`src/rtl/row_extent_tracker.sv`:
```
// Row extent tracker: finds the first and last inked rows of a frame from the
// per-row "any pixel set" bit and holds {Top, Bottom, Empty} behind a
// valid/ready handshake.
// Optional feature: define ROW_EXTENT_INK_COUNT_EN to add the InkRows output.
module row_extent_tracker #(
    parameter int unsigned ROWS  = 28,
    parameter int unsigned IDX_W = 5
) (
    input  logic             GlobalClock,
    input  logic             Reset_n,
    input  logic             FrameStart,
    input  logic             RowValid,
    input  logic             RowAny,
    output logic             RowReady,
    output logic             ResultValid,
    input  logic             ResultReady,
    output logic [IDX_W-1:0] Top,
    output logic [IDX_W-1:0] Bottom,
    output logic             Empty
`ifdef ROW_EXTENT_INK_COUNT_EN
    ,
    output logic [IDX_W:0]   InkRows
`endif
);

    localparam int unsigned      CNT_W    = IDX_W + 1;
    localparam logic [IDX_W-1:0] LAST_IDX = IDX_W'(ROWS - 1);

    typedef enum logic [1:0] {
        ST_IDLE = 2'd0,
        ST_SCAN = 2'd1,
        ST_HOLD = 2'd2
    } state_e;

    state_e           state_q, state_d;
    logic [IDX_W-1:0] idx_q, idx_d;
    logic [IDX_W-1:0] top_q, top_d;
    logic [IDX_W-1:0] bot_q, bot_d;
    logic             seen_q, seen_d;
    logic             empty_q, empty_d;
    logic             row_ready_q, row_ready_d;
    logic             res_valid_q, res_valid_d;
`ifdef ROW_EXTENT_INK_COUNT_EN
    logic [CNT_W-1:0] cnt_q, cnt_d;
`endif

    logic row_accept;
    logic seen_nxt;

    // A row is taken only while the block advertises readiness.
    assign row_accept = RowValid && row_ready_q;

    // State and result registers; reset discards any frame in progress.
    always_ff @(posedge GlobalClock or negedge Reset_n) begin
        if (!Reset_n) begin
            state_q     <= ST_IDLE;
            idx_q       <= '0;
            top_q       <= '0;
            bot_q       <= '0;
            seen_q      <= 1'b0;
            empty_q     <= 1'b1;
            row_ready_q <= 1'b1;
            res_valid_q <= 1'b0;
`ifdef ROW_EXTENT_INK_COUNT_EN
            cnt_q       <= '0;
`endif
        end else begin
            state_q     <= state_d;
            idx_q       <= idx_d;
            top_q       <= top_d;
            bot_q       <= bot_d;
            seen_q      <= seen_d;
            empty_q     <= empty_d;
            row_ready_q <= row_ready_d;
            res_valid_q <= res_valid_d;
`ifdef ROW_EXTENT_INK_COUNT_EN
            cnt_q       <= cnt_d;
`endif
        end
    end

    // Next-state: frame start (also an abort in SCAN), row scan, result hold.
    always_comb begin
        state_d     = state_q;
        idx_d       = idx_q;
        top_d       = top_q;
        bot_d       = bot_q;
        seen_d      = seen_q;
        empty_d     = empty_q;
        row_ready_d = row_ready_q;
        res_valid_d = res_valid_q;
        seen_nxt    = seen_q;
`ifdef ROW_EXTENT_INK_COUNT_EN
        cnt_d       = cnt_q;
`endif

        case (state_q)
            ST_IDLE, ST_SCAN: begin
                if (row_accept) begin
                    if (FrameStart) begin
                        // Row 0 of a new frame; any partial frame is dropped.
                        state_d = ST_SCAN;
                        idx_d   = IDX_W'(1);
                        seen_d  = RowAny;
                        if (RowAny) begin
                            top_d = '0;
                            bot_d = '0;
                        end
`ifdef ROW_EXTENT_INK_COUNT_EN
                        cnt_d = CNT_W'(RowAny);
`endif
                    end else if (state_q == ST_SCAN) begin
                        seen_nxt = seen_q | RowAny;
                        seen_d   = seen_nxt;
                        if (RowAny) begin
                            if (!seen_q) begin
                                top_d = idx_q;
                            end
                            bot_d = idx_q;
`ifdef ROW_EXTENT_INK_COUNT_EN
                            cnt_d = cnt_q + CNT_W'(1);
`endif
                        end
                        if (idx_q == LAST_IDX) begin
                            // Last row taken: publish the result next cycle.
                            state_d     = ST_HOLD;
                            row_ready_d = 1'b0;
                            res_valid_d = 1'b1;
                            empty_d     = ~seen_nxt;
                            if (!seen_nxt) begin
                                top_d = '0;
                                bot_d = '0;
                            end
                        end else begin
                            idx_d = idx_q + IDX_W'(1);
                        end
                    end
                end
            end
            ST_HOLD: begin
                if (ResultReady) begin
                    state_d     = ST_IDLE;
                    res_valid_d = 1'b0;
                    row_ready_d = 1'b1;
                    idx_d       = '0;
                end
            end
            default: begin
                state_d = ST_IDLE;
            end
        endcase
    end

    assign RowReady    = row_ready_q;
    assign ResultValid = res_valid_q;
    assign Top         = top_q;
    assign Bottom      = bot_q;
    assign Empty       = empty_q;
`ifdef ROW_EXTENT_INK_COUNT_EN
    assign InkRows     = cnt_q;
`endif

endmodule

```
`config.mk`:
```
export PLATFORM = asap7
export DESIGN_NAME = row_extent_tracker
export DESIGN_NICKNAME = d
export VERILOG_FILES = /design/src/rtl/row_extent_tracker.sv
export SDC_FILE = /design/constraint.sdc
export NUM_CORES = 1
export LEC_CHECK = 0
export BUFFER_PORTS_ARGS = -buffer_cell BUFx2_ASAP7_75t_R
export CORE_MARGIN = 2
export CORE_UTILIZATION = 25
export CORNER = BC
export DETAILED_ROUTE_END_ITERATION = 12
export PLACE_DENSITY = 0.53
export SYNTH_ARGS = -nofsm -noshare
export SYNTH_HDL_FRONTEND = slang
export SYNTH_SLANG_ARGS = --single-unit
```
`constraint.sdc`:
```
# times in ps, capacitances in fF
create_clock -name GlobalClock -period 200 [get_ports GlobalClock]
set_clock_uncertainty 20 [all_clocks]
set_input_delay 10 -clock GlobalClock [delete_from_list [all_inputs] [get_ports GlobalClock]]
set_output_delay 10 -clock GlobalClock [all_outputs]
set_load 0.5 [all_outputs]
```
`asap7_excerpts/config.mk`:
```
# Excerpt of asap7/config.mk
# The design's config.mk overrides what is set with ?=.
export DONT_USE_CELLS          = *x1p*_ASAP7* *xp*_ASAP7*
export DONT_USE_CELLS          += SDF* ICG*
export MIN_ROUTING_LAYER       ?= M2
export MIN_CLK_ROUTING_LAYER   ?= M4
export MAX_ROUTING_LAYER       ?= M7
```
`asap7_excerpts/tech.lef`:
```
# Excerpt of asap7/lef/asap7_tech_1x_201209.lef
LAYER M2
  TYPE ROUTING ;
  DIRECTION HORIZONTAL ;
  WIDTH 0.018 ;
  PITCH 0.045 0.036 ;
END M2
LAYER M3
  TYPE ROUTING ;
  DIRECTION VERTICAL ;
  PITCH 0.036 ;
  WIDTH 0.018 ;
END M3
LAYER M4
  TYPE ROUTING ;
  DIRECTION HORIZONTAL ;
  PITCH 0.048 ;
  WIDTH 0.024 ;
END M4
LAYER M5
  TYPE ROUTING ;
  DIRECTION VERTICAL ;
  PITCH 0.048 ;
  WIDTH 0.024 ;
END M5
LAYER M6
  TYPE ROUTING ;
  DIRECTION HORIZONTAL ;
  PITCH 0.064 ;
  WIDTH 0.032 ;
END M6
LAYER M7
  TYPE ROUTING ;
  DIRECTION VERTICAL ;
  PITCH 0.064 ;
  WIDTH 0.032 ;
  TYPE ROUTING ;
  DIRECTION VERTICAL ;
END M7
# Excerpt of asap7/lef/asap7sc7p5t_28_R_1x_220121a.lef
SITE asap7sc7p5t
  CLASS CORE ;
  SIZE 0.054 BY 0.270 ;
END asap7sc7p5t
```
`asap7_excerpts/setRC.tcl`:
```
# Excerpt of asap7/setRC.tcl
# kohm/um and fF/um, for estimates until the routed wires are extracted.
set_layer_rc -layer M2 -resistance 4.62311E-02 -capacitance 1.84542E-01
set_layer_rc -layer M3 -resistance 3.63251E-02 -capacitance 1.53955E-01
set_layer_rc -layer M4 -resistance 2.03083E-02 -capacitance 1.89434E-01
set_layer_rc -layer M5 -resistance 1.93005E-02 -capacitance 1.71593E-01
set_layer_rc -layer M6 -resistance 1.18619E-02 -capacitance 1.76146E-01
set_layer_rc -layer M7 -resistance 1.25311E-02 -capacitance 1.47030E-01
set_wire_rc -signal -resistance 3.23151E-02 -capacitance 1.73323E-01
set_wire_rc -clock -resistance 5.13971E-02 -capacitance 1.44549E-01
```
`asap7_excerpts/cells.lib`:
```
/* Excerpt of the cell library that the flow read, with its values unchanged. Cells: for some kinds
   of gate, the type with the most instances after synthesis of the first run. Some cells of the
   worst setup path after synthesis of the first run are included. Delay tables are given for some
   arcs of that path. Where several tables fit an arc's edges, the slowest sets its delay; tables
   that set no delay on this path are left out. Further tables are examples, with their first few
   index points only. Units and nominal conditions, the same in each file, are given once. Other
   cells, attributes and tables are omitted. */
/* asap7/lib/NLDM/asap7sc7p5t_AO_RVT_FF_nldm_211120.lib.gz */
library (asap7sc7p5t_AO_RVT_FF_nldm_211120) {
  delay_model : table_lookup;
  capacitive_load_unit (1,ff);
  leakage_power_unit : "1pW";
  time_unit : "1ps";
  voltage_unit : "1V";
  nom_temperature : 0;
  nom_voltage : 0.77;
  operating_conditions (PVT_0P77V_0C) {
    process : 1;
    temperature : 0;
    voltage : 0.77;
  }
  cell (AO21x1_ASAP7_75t_R) {
    area : 0.08748;
    leakage_power () {
      value : 82.0151;
    }
    pin (Y) {
      direction : output;
      function : "(A1 * A2) + (B)";
    }
    pin (A1) {
      direction : input;
      capacitance : 0.620008;
    }
    pin (A2) {
      direction : input;
      capacitance : 0.634173;
    }
    pin (B) {
      direction : input;
      capacitance : 0.634463;
    }
  }
}
/* asap7/lib/NLDM/asap7sc7p5t_INVBUF_RVT_FF_nldm_220122.lib.gz */
library (asap7sc7p5t_INVBUF_RVT_FF_nldm_211120) {
  lu_table_template (delay_template_7x7_x1) {
    variable_1 : input_net_transition;
    variable_2 : total_output_net_capacitance;
  }
  cell (BUFx2_ASAP7_75t_R) {
    area : 0.0729;
    pin (Y) {
      direction : output;
      function : "A";
      timing () {
        related_pin : "A";
        timing_sense : positive_unate;
        timing_type : combinational;
        cell_fall (delay_template_7x7_x1) {
          index_1 ("5, 10, 20, 40, 80, 160, 320");
          index_2 ("1.44, 2.88, 5.76, 11.52, 23.04, 46.08, 92.16");
          values ( \
            "13.3951, 15.6055, 19.421, 26.363, 39.8217, 66.6058, 120.096", \
            "15.033, 17.2451, 21.0313, 27.9712, 41.4448, 68.2199, 121.71", \
            "18.1586, 20.3794, 24.1683, 31.066, 44.5322, 71.325, 124.821", \
            "22.9131, 25.2633, 29.1814, 36.1697, 49.6531, 76.4239, 129.922", \
            "29.5341, 32.0679, 36.0939, 43.2757, 56.7233, 83.4518, 136.725", \
            "38.7051, 41.5085, 45.8997, 53.2235, 66.7106, 93.3994, 146.873", \
            "51.8613, 55.0698, 59.9474, 67.7138, 81.4166, 108.192, 161.789" \
          );
        }
      }
    }
    pin (A) {
      direction : input;
      capacitance : 0.577042;
    }
  }
  cell (INVx1_ASAP7_75t_R) {
    area : 0.04374;
    leakage_power () {
      value : 32.6162;
    }
    pin (Y) {
      direction : output;
      function : "!A";
    }
    pin (A) {
      direction : input;
      capacitance : 0.683716;
    }
  }
}
/* asap7/lib/NLDM/asap7sc7p5t_OA_RVT_FF_nldm_211120.lib.gz */
library (asap7sc7p5t_OA_RVT_FF_nldm_211120) {
  lu_table_template (delay_template_7x7_x1) {
    variable_1 : input_net_transition;
    variable_2 : total_output_net_capacitance;
  }
  cell (OA21x2_ASAP7_75t_R) {
    area : 0.10206;
    leakage_power () {
      value : 118.393;
    }
    pin (Y) {
      direction : output;
      function : "(A1 * B) + (A2 * B)";
    }
    pin (A1) {
      direction : input;
      capacitance : 0.618357;
    }
    pin (A2) {
      direction : input;
      capacitance : 0.64849;
    }
    pin (B) {
      direction : input;
      capacitance : 0.636321;
    }
  }
  cell (OAI22x1_ASAP7_75t_R) {
    area : 0.1458;
    pin (Y) {
      direction : output;
      function : "(!A1 * !A2) + (!B1 * !B2)";
      timing () {
        related_pin : "A2";
        timing_sense : negative_unate;
        timing_type : combinational;
        when : "(!A1 * B1 * !B2)";
        cell_rise (delay_template_7x7_x1) {
          index_1 ("5, 10, 20, 40, 80, 160, 320");
          index_2 ("0.72, 1.44, 2.88, 5.76, 11.52, 23.04, 46.08");
          values ( \
            "7.37421, 9.38994, 13.2376, 20.7513, 35.47, 64.6304, 122.882", \
            "8.87031, 10.8412, 14.685, 22.2502, 36.9706, 66.1247, 124.354", \
            "11.1002, 13.6362, 17.8157, 25.283, 40.0352, 69.1907, 127.429", \
            "14.253, 17.5424, 22.951, 31.5837, 46.4873, 75.6127, 133.583", \
            "18.7911, 22.9793, 29.9468, 41.3655, 59.1375, 88.2907, 146.204", \
            "25.7618, 30.9559, 39.7379, 54.5171, 77.4222, 113.722, 172.232", \
            "36.1293, 42.7219, 54.0569, 72.8245, 103.007, 149.811, 223.638" \
          );
        }
      }
    }
    pin (A1) {
      direction : input;
      capacitance : 1.19764;
    }
    pin (A2) {
      direction : input;
      capacitance : 1.33519;
    }
    pin (B1) {
      direction : input;
      capacitance : 1.10439;
    }
    pin (B2) {
      direction : input;
      capacitance : 1.24926;
    }
  }
}
/* asap7/lib/NLDM/asap7sc7p5t_SIMPLE_RVT_FF_nldm_211120.lib.gz */
library (asap7sc7p5t_SIMPLE_RVT_FF_nldm_250407) {
  lu_table_template (delay_template_7x7) {
    variable_1 : input_net_transition;
    variable_2 : total_output_net_capacitance;
  }
  cell (AND2x2_ASAP7_75t_R) {
    area : 0.08748;
    cell_leakage_power : 91.3895;
    leakage_power () {
      value : 91.3895;
    }
    pin (Y) {
      direction : output;
      function : "(A * B)";
    }
    pin (A) {
      direction : input;
      capacitance : 0.565527;
    }
    pin (B) {
      direction : input;
      capacitance : 0.577011;
    }
  }
  cell (OR4x1_ASAP7_75t_R) {
    area : 0.10206;
    pin (Y) {
      direction : output;
      function : "(A) + (B) + (C) + (D)";
      timing () {
        related_pin : "D";
        timing_sense : positive_unate;
        timing_type : combinational;
        cell_fall (delay_template_7x7) {
          index_1 ("5, 10, 20, 40, 80, 160, 320");
          index_2 ("0.72, 1.44, 2.88, 5.76, 11.52, 23.04, 46.08");
          values ( \
            "25.4774, 28.3551, 33.0621, 40.9857, 55.1036, 82.0395, 135.341", \
            "26.2724, 29.148, 33.85, 41.7729, 55.8902, 82.8226, 136.125", \
            "27.7786, 30.6621, 35.3639, 43.2724, 57.4055, 84.3501, 137.654", \
            "30.1552, 33.0999, 37.8695, 45.8455, 59.9948, 86.9274, 140.229", \
            "33.5614, 36.5843, 41.473, 49.6212, 63.9987, 91.0379, 144.367", \
            "39.403, 42.5948, 47.7187, 56.1561, 70.6351, 97.8213, 151.307", \
            "50.4451, 53.9127, 59.4377, 68.282, 83.3181, 110.779, 164.325" \
          );
        }
      }
    }
    pin (A) {
      direction : input;
      capacitance : 0.65693;
    }
    pin (B) {
      direction : input;
      capacitance : 0.613645;
    }
    pin (C) {
      direction : input;
      capacitance : 0.612334;
    }
    pin (D) {
      direction : input;
      capacitance : 0.630443;
    }
  }
}
/* asap7/lib/NLDM/asap7sc7p5t_SEQ_RVT_FF_nldm_220123.lib */
library (asap7sc7p5t_SEQ_RVT_FF_nldm_220123) {
  power_lut_template (passive_power_template_7x1) {
    variable_1 : input_transition_time;
  }
  cell (DFFASRHQNx1_ASAP7_75t_R) {
    area : 0.37908;
    leakage_power () {
      value : 190.671;
    }
    pin (QN) {
      direction : output;
      function : "IQN";
    }
    pin (CLK) {
      direction : input;
      capacitance : 0.503152;
      internal_power () {
        when : "(!D * !RESETN * !SETN * !QN)";
        rise_power (passive_power_template_7x1) {
          index_1 ("5, 10");
          values ( \
            "0.3345, 0.32966" \
          );
        }
      }
    }
    pin (D) {
      direction : input;
      capacitance : 0.623429;
    }
    pin (RESETN) {
      direction : input;
      capacitance : 0.802909;
    }
    pin (SETN) {
      direction : input;
      capacitance : 1.16446;
    }
    ff (IQN,IQNN) {
      clear : "!SETN";
      clocked_on : "CLK";
      next_state : "!D";
      preset : "!RESETN";
    }
  }
}
```
# Yosys cells after proc, flatten, opt, wreduce, memory -nomap -nowiden
# Index checks and enable logic that the tools add are counted.
# word_totals
regBits	21
latch_bits	0
ram_bits	0
rom_bits	0
in_bits	6
output_inout_bits	13
n_memories	0
# op_classes
addsub	1
multipliers	0
n_div	0
n_lt_le_gt_ge	0
eq_ne	12
n_shift	0
muxes	38
bitwise_logic	3
reduce_logical	11
# op_table
operator	n
5-bit 2-to-1 mux	17
1-bit 2-to-1 mux	12
2-bit 2-to-1 mux	5
2-bit != test (second input constant)	5
5-bit case mux with 2 select lines	1
5-bit AND reduction	2
3-bit != test (second input constant)	3
4-bit AND reduction	2
6-bit AND reduction	1
5-bit by 1-bit adder with 5-bit output (second input constant)	1
5-bit == test (second input constant)	1
1-bit case mux with 2 select lines	2
2-bit case mux with 2 select lines	1
2-bit nonzero test	2
3-bit AND reduction	1
2-bit by 1-bit == test with 1-bit output (second input constant)	1
2-bit == test (second input constant)	1
2-bit logical NOT	1
2-bit by 1-bit != test with 1-bit output (second input constant)	1
1-bit NOT	2
2-bit OR reduction	1
1-bit logical AND	1
1-bit OR	1

# Logic depth before layout (Yosys ltp)
# Gate-level depths: netlist of the first run.
# logic_depth
word_depth	6
mapped_depth	6
depth_no_buf	5

# Worst setup path before layout of the first run
# OpenSTA, ideal clock, no wires.
# synth_timing
path_kind	reg2reg
from	reg state_q[1]
to	reg bot_q[0] (netlist: Bottom[0])
setup_time_ps	15.5
t_arrival_ps	151.3
t_required_ps	164.5
slack_ps	13.2
path_stages_with_launch	6
n_path_buf	1
path_cell_list	DFFASRHQNx1 > INVx1 > OR3x1 > OR4x1 > BUFx2 > OAI22x1
# synth_via
elab_chain_len	3
# synth_lines
item	line	source
start, declared	35	state_e state_q, state_d;
start signal, assigned	68	state_q <= state_d;
2-bit by 1-bit == test with 1-bit output or 2-bit logical NOT (tied branches)	97, 112	
2-bit nonzero test (no source line) or 2-bit OR reduction (tied branches)	--	
4-bit AND reduction (no source line) *	--	
end signal, assigned	71	bot_q <= bot_d;
end, declared	38	logic [IDX_W-1:0] bot_q, bot_d;
# Every way passes the cells marked *; elsewhere a longest branch is shown, timed or not.
# A chain may end at the register's enable or synchronous reset.

# Worst setup path after layout of the first run
# layout_timing
from	reg state_q[1]
to	reg bot_q[3] (netlist: Bottom[3])
# The elaborated chain is that of the path after synthesis.

# The excerpt's cells in the synthesized netlist of the first run
# synth_cell_usage
cell	n	area_um2
INVx1	24	1.050
DFFASRHQNx1	21	7.961
AO21x1	11	0.962
OA21x2	6	0.612
OAI22x1	5	0.729
AND2x2	5	0.437
OR4x1	1	0.102
BUFx2	1	0.073
other types (19)	46	5.088
all cells	120	17.015

# Worst setup path after synthesis of the first run, arc by arc
# OpenSTA, ideal clock, no wires.
# synth_path_start
path_kind	reg2reg
launch_clock_arrival_ps	0.0
# synth_path_arcs
cell	pins	edges	input_slew_ps	fanout	load_cap_fF	arc_delay_ps	out_arrival_ps
DFFASRHQNx1	CLK->QN	rise->rise	0.0	4	2.44	43.0	43.0
INVx1	A->Y	rise->fall	24.7	6	4.00	18.2	61.2
OR3x1	A->Y	fall->fall	24.3	4	3.02	30.2	91.4
OR4x1	D->Y	fall->fall	20.0	1	0.58	27.2	118.6
BUFx2	A->Y	fall->fall	9.6	5	6.67	22.0	140.6
OAI22x1	A2->Y	fall->rise	19.5	1	0.62	10.6	151.3
# synth_path_end
t_arrival_ps	151.3
t_required_ps	164.5
slack_ps	13.2

==> results of run 1 <==
[per-layer routing]
layer | vias to the layer above | global-route usage, % | share of wire (%)
M1 | 502 | - | -
M2 | 717 | 6.739 | 42
M3 | 74 | 5.516 | 47
M4 | 7 | 1.646 | 10
M5 | 0 | 0.5724 | 1.1
M6 | 0 | 0 | 0
M7 | - | 0 | 0
[cells by family (layout without fill, tap and decap cells)]
logic type	Yosys count	in the layout	share of synthesized area, %
and+or+nand+nor	31	31	17.57
DFF	21	21	46.79
AOI/OAI and AO/OA	37	37	25.19
other	1	21	0.2571
buffers and inverters	30	68	10.20
[synth_stat cells]
cell type,number,area (µm²)
OAI22x1,5,0.7290
AO32x1,1,0.1166
NOR2x1,5,0.4374
OA211x2,1,0.1166
OR3x1,5,0.4374
OR4x1,1,0.1021
AND3x1,2,0.1750
AO22x2,1,0.1458
AO221x1,1,0.1458
AND5x1,3,0.3499
NAND2x1,4,0.3499
OR2x2,2,0.1750
BUFx6f,3,0.4374
OA21x2,6,0.6124
AO21x1,11,0.9623
OAI21x1,5,0.5832
BUFx3,2,0.1750
INVx1,24,1.050
OR3x4,2,0.2624
OA33x2,1,0.1458
NOR2x2,1,0.1458
AND2x2,5,0.4374
DFFASRHQNx1,21,7.961
BUFx2,1,0.07290
OR5x1,1,0.1166
AOI22x1,5,0.7290
TIEHIx1,1,0.04374
[sequential cells by signal, indices dropped and copies added, names as in the netlist]
register	count
Empty	1
Top	5
seen_q	1
Bottom	5
state_q	2
idx_q	5
RowReady	1
ResultValid	1
[report_power, final]
part           switching, mW  internal (mW)  total, mW
registers             0.0220          0.149      0.171
logic                 0.0663         0.0631      0.129
clock network         0.0530         0.0543      0.107
total                  0.141          0.266      0.408
[area by class of cell]
cell class / count / share of cell area [%]
multi-input cells: 68 / 32.53
clock buffers: 4 / 2.021
repair buffers: 40 / 13.49
tie cells: 21 / 4.107
flip-flops and latches: 21 / 35.59
inverters: 24 / 4.694
well taps: 58 / 7.562
[worst reg2reg max path, stage by stage (launching register included)]
cell and delay [ps]:
DFFASRHQNx1 47, INVx1 18, OR3x1 32, OR4x1 48
OAI22x1 17
[metrics by stage]
| step | std cells | power [mW] | cell area (µm²) |
|---|---|---|---|
| detailed placement | 217 | 0.2994 | 20.82 |
| finish | 236 | 0.4076 | 22.37 |
| floorplan | 140 | 0.2706 | 17.89 |
| CTS | 236 | 0.4095 | 22.37 |
| global placement | 217 | 0.2973 | 20.82 |
| global route | 236 | 0.4230 | 22.37 |
[repair_timing]
action,in CTS,in global routing
hold buffers,15,0
endpoints found under the hold margin,41,0
setup endpoints to repair,0,0
[how the worst max path moves through the flow]
| stage | startpoint | end | slack, ps | cells after the start |
|---|---|---|---|---|
| after floorplan | state_q[1]$_DFFE_PN0P_ | Bottom[0]$_DFFE_PN0P_ | 13 | 5 |
| after global placement | idx_q[0]$_DFFE_PN0P_ | idx_q[0]$_DFFE_PN0P_ | 10 | 5 |
| after detailed placement | idx_q[0]$_DFFE_PN0P_ | idx_q[0]$_DFFE_PN0P_ | 9 | 5 |
| after CTS | state_q[1]$_DFFE_PN0P_ | Bottom[3]$_DFFE_PN0P_ | 6 | 4 |
| after global routing | state_q[1]$_DFFE_PN0P_ | Bottom[1]$_DFFE_PN0P_ | 0.9 | 4 |
| final | state_q[1]$_DFFE_PN0P_ | Bottom[3]$_DFFE_PN0P_ | 5 | 4 |
[cell usage in the layout, fill, tap and decap left out, types with 6 or more instances in the layout]
master       synthesis  routed
DFFASRHQNx1         21      21
INVx1               24      24
AO21x1              11      11
OA21x2               6       6
TIEHIx1              1      21
BUFx2                1      36
BUFx3                2       7
==> run summary, run 1 <==
Status: finished, final reports clean
Post-Route Setup TNS: 0 ps
Hold Crit Depth: 5
Worst R2R Start: state_q[1]$_DFFE_PN0P_
Clock Latency Late Sink: 37 ps
Wl on M2: 151 µm
Worst path max stage delay: 47 ps
Starting Density: 26.65%
Slowest library cell on the worst path: OR4x1
Worst hold-check path type: in -> reg
Utilization after layout: 35.03%
GPL Wtd Cong: 0.5325
Syn-to-layout area delta: 31.45%
Hold EP: state_q[0]$_DFFE_PN0P_
M3 WL post-DR: 169 µm
Synth Instances: 120
Cells resized by post-CTS repair: 0
Worst path bufs/invs: 1
Register area: 7.961 µm²
H-tree level count: 1
Fin crit period: 194.7 ps
Drt initial violations: 68
Critical hold path startpoint: RowValid
Fmax: 5136 MHz
Worst-path cell chain: INVx1 -> OR3x1 -> OR4x1 -> OAI22x1
Seq/Total Area, Yosys: 46.79%
Worst-path clk slew: 27 ps
Mapped Area: 17.02 µm²
Netlist cell types: 27
Least-Margin Pin Slew: 73.04 ps
DRT Wirelength: 361 µm
Clk buf depth: 2
ANT nets after route: 0
Die span in y: 12.25 µm
Grt total ovfl: 0
Period Utilization, post-route: 97.35%
Gr usage total: 2.970%
WP data required: 203 ps
Startpoint types: flop
P_leak: 10.44 nW
Row Count: 29
Max_cap viols: 0
Worst slack, placed: 9.471 ps
# setup viols final: 0
Max VDD drop: 2.919 mV
#FFs+latches synth: 21
CP Class: reg -> reg
Sink Count: 21
Detailed Routing Iterations Pass 1: 3
Via count: 1300
Critical Path AT: 198 ps
DR vias/cell: 5.508
Yosys Warn Count: 1
Clock tree from TritonCTS: built
Reg-to-Reg End: Bottom[3]$_DFFE_PN0P_
Vias in the first global route: 1232
Core area: 63.85 µm²
CP delay by family, top: simple AND/OR/NAND/NOR gates
DRC errors left: 0
Final slew viol count: 0
RSZ-0062 raised after global routing: false
Post-CTS setup buffer count: 0
Pwr/cell area: 18220 nW/µm²
CTS Buf Count: 3
Crit Path Max Fanout: 6
Final Hold Viols: 0
Reg-to-reg slack, setup: 5 ps
Critical Path End Type: flop
Root Buffer: BUFx2
ANT cells: 0
Total length of routed M4 wires: 36 µm
DP HPWL: 279.5 µm
First-pass GRT wire length: 586 µm
Final nets: 185
Syn Area/Cell: 0.1418 µm²
Die area: 150.0 µm²
Share of cells above drive strength 1: 35.39%
Multi-input gate area: 7.275 µm²
Hold_ws: 0.7517 ps
WL/cell: 1.530 µm
Die Span X: 12.25 µm
Final WS setup: 5.294 ps
Layout filler cell count: 334
Largest net degree at the start of global routing: 22
Worst Reg-to-Reg Cells: 4
Slew HR: 77.18%
IO Port Bufs: 18
I/O pins: 19
Power figures use the tool's default switching activity.
==> inputs of run 2 (changes only) <==
--- a/config.mk
+++ b/config.mk
@@ -10,6 +10,7 @@
 export CORE_UTILIZATION = 25
 export CORNER = BC
 export DETAILED_ROUTE_END_ITERATION = 12
+export HOLD_SLACK_MARGIN = 6.0
 export PLACE_DENSITY = 0.53
 export SYNTH_ARGS = -nofsm -noshare
 export SYNTH_HDL_FRONTEND = slang
==> run summary, run 2 (synthesis results as in run 1) <==
Gr usage total: 2.961%
Commonest non-fill, non-tap cells in the layout: 38 x BUFx2, 24 x INVx1, 21 x DFFASRHQNx1, 21 x TIEHIx1, 11 x AO21x1
Syn-to-layout area delta: 32.30%
Worst-path clk slew: 29 ps
Final slew viol count: 0
IO Port Bufs: 18
Detailed Routing Iterations Pass 1: 3
Share of cells above drive strength 1: 36.11%
Sink Count: 21
Period Utilization, post-route: 97.61%
DP HPWL: 279.5 µm
Startpoint types: flop
Drt initial violations: 58
WL/cell: 1.513 µm
Final Hold Viols: 0
Grt total ovfl: 0
GPL Wtd Cong: 0.5325
Fin crit period: 195.2 ps
Via count: 1310
Final nets: 187
Design area: 22.51 µm²
H-tree level count: 1
Die area: 150.0 µm²
Commonest non-fill, non-tap cell in the layout: BUFx2
Post-CTS setup buffer count: 0
WP data required: 203 ps
Max VDD drop: 2.922 mV
Worst hold-check path type: in -> reg
# setup viols final: 0
Largest net degree at the start of global routing: 22
Max_cap viols: 0
I/O pins: 19
DR vias/cell: 5.504
First-pass GRT wire length: 585 µm
CTS Buf Count: 3
Least-Margin Pin Slew: 73.72 ps
CP Class: reg -> reg
Core area: 63.85 µm²
Clock Latency Late Sink: 37 ps
RSZ-0062 raised after global routing: false
Slew HR: 76.96%
Fmax: 5122 MHz
ANT nets after route: 0
Status: finished, final reports clean
Critical Path AT: 199 ps
Clock tree from TritonCTS: built
Die Span X: 12.25 µm
Placed cell areas: 20.82 µm²
Crit Path Max Fanout: 6
Vias in the first global route: 1245
DRT Wirelength: 360 µm
Clk buf depth: 2
Post-Route Setup TNS: 0 ps
Starting Density: 26.65%
Row Count: 29
Die span in y: 12.25 µm
Pwr/cell area: 18150 nW/µm²
P_leak: 10.53 nW
DRC errors left: 0
Critical Path End Type: flop
Root Buffer: BUFx2
ANT cells: 0
[run 2: cell types whose count changed in the layout (fill, tap and decap cells not counted)]
cell / change
BUFx2: +2
[run 2: cell type report]
| cell class | instances | area, µm² |
|---|---|---|
| repair buffers | 42 | 3.164 |
| tie cells | 21 | 0.9185 |
| fillers | 331 | 41.33 |
| clock buffers | 4 | 0.4520 |
| inverters | 24 | 1.050 |
| multi-input cells | 68 | 7.275 |
| flip-flops and latches | 21 | 7.961 |
| well taps | 58 | 1.691 |
[run 2: routing by layer]
layer	track usage, %	routed length [µm]	share of wire (%)
M6	0	0	0
M5	0.5724	4	1.1
M7	0	0	0
M3	5.557	170	47
M2	6.645	149	41
M4	1.646	36	10
[run 2: per-stage QoR]
stage	total power, mW	hold slack [ps]	instances	setup slack, ps	util [%]
floorplan	0.2706	-35.79	140	13.18	-
global placement	0.2973	1.260	217	10.13	32.61
detailed placement	0.2994	2.019	217	9.471	32.61
CTS	0.4103	6.790	238	5.908	35.26
global route	0.4238	7.123	238	0.8795	35.26
finish	0.4086	8.105	238	4.770	35.26
[run 2: path summary, 6_finish.rpt]
kind                                           endpoint                    from  cells past startpoint  slack (ps)
worst max-delay path              Bottom[3]$_DFFE_PN0P_  state_q[1]$_DFFE_PN0P_                      4           5
worst max register to register    Bottom[3]$_DFFE_PN0P_  state_q[1]$_DFFE_PN0P_                      4           5
worst min-delay path              Bottom[4]$_DFFE_PN0P_              FrameStart                      5           8
worst min register to register       Top[0]$_DFFE_PN0P_      Top[0]$_DFFE_PN0P_                      1          18
min in group asynchronous       ResultValid$_DFFE_PN0P_                 Reset_n                      6          15
max in group asynchronous             Empty$_DFFE_PN1P_                 Reset_n                      6         107
[run 2: worst max-delay path, stage by stage (launching register included)]
cell and delay, ps:
DFFASRHQNx1 47, INVx1 18, OR3x1 32, OR4x1 48
OAI22x1 16
[run 2: power breakdown]
group	switching (mW)	total, mW	leakage [nW]	internal [mW]
clock network	0.0533	0.108	0.359	0.0543
logic	0.0663	0.130	7.83	0.0638
registers	0.0219	0.171	2.34	0.149
[run 2: what timing repair did]
action                                 in CTS  in global routing
hold buffers                               17                  0
endpoints found under the hold margin      42                  0
resized for setup                           0                  0
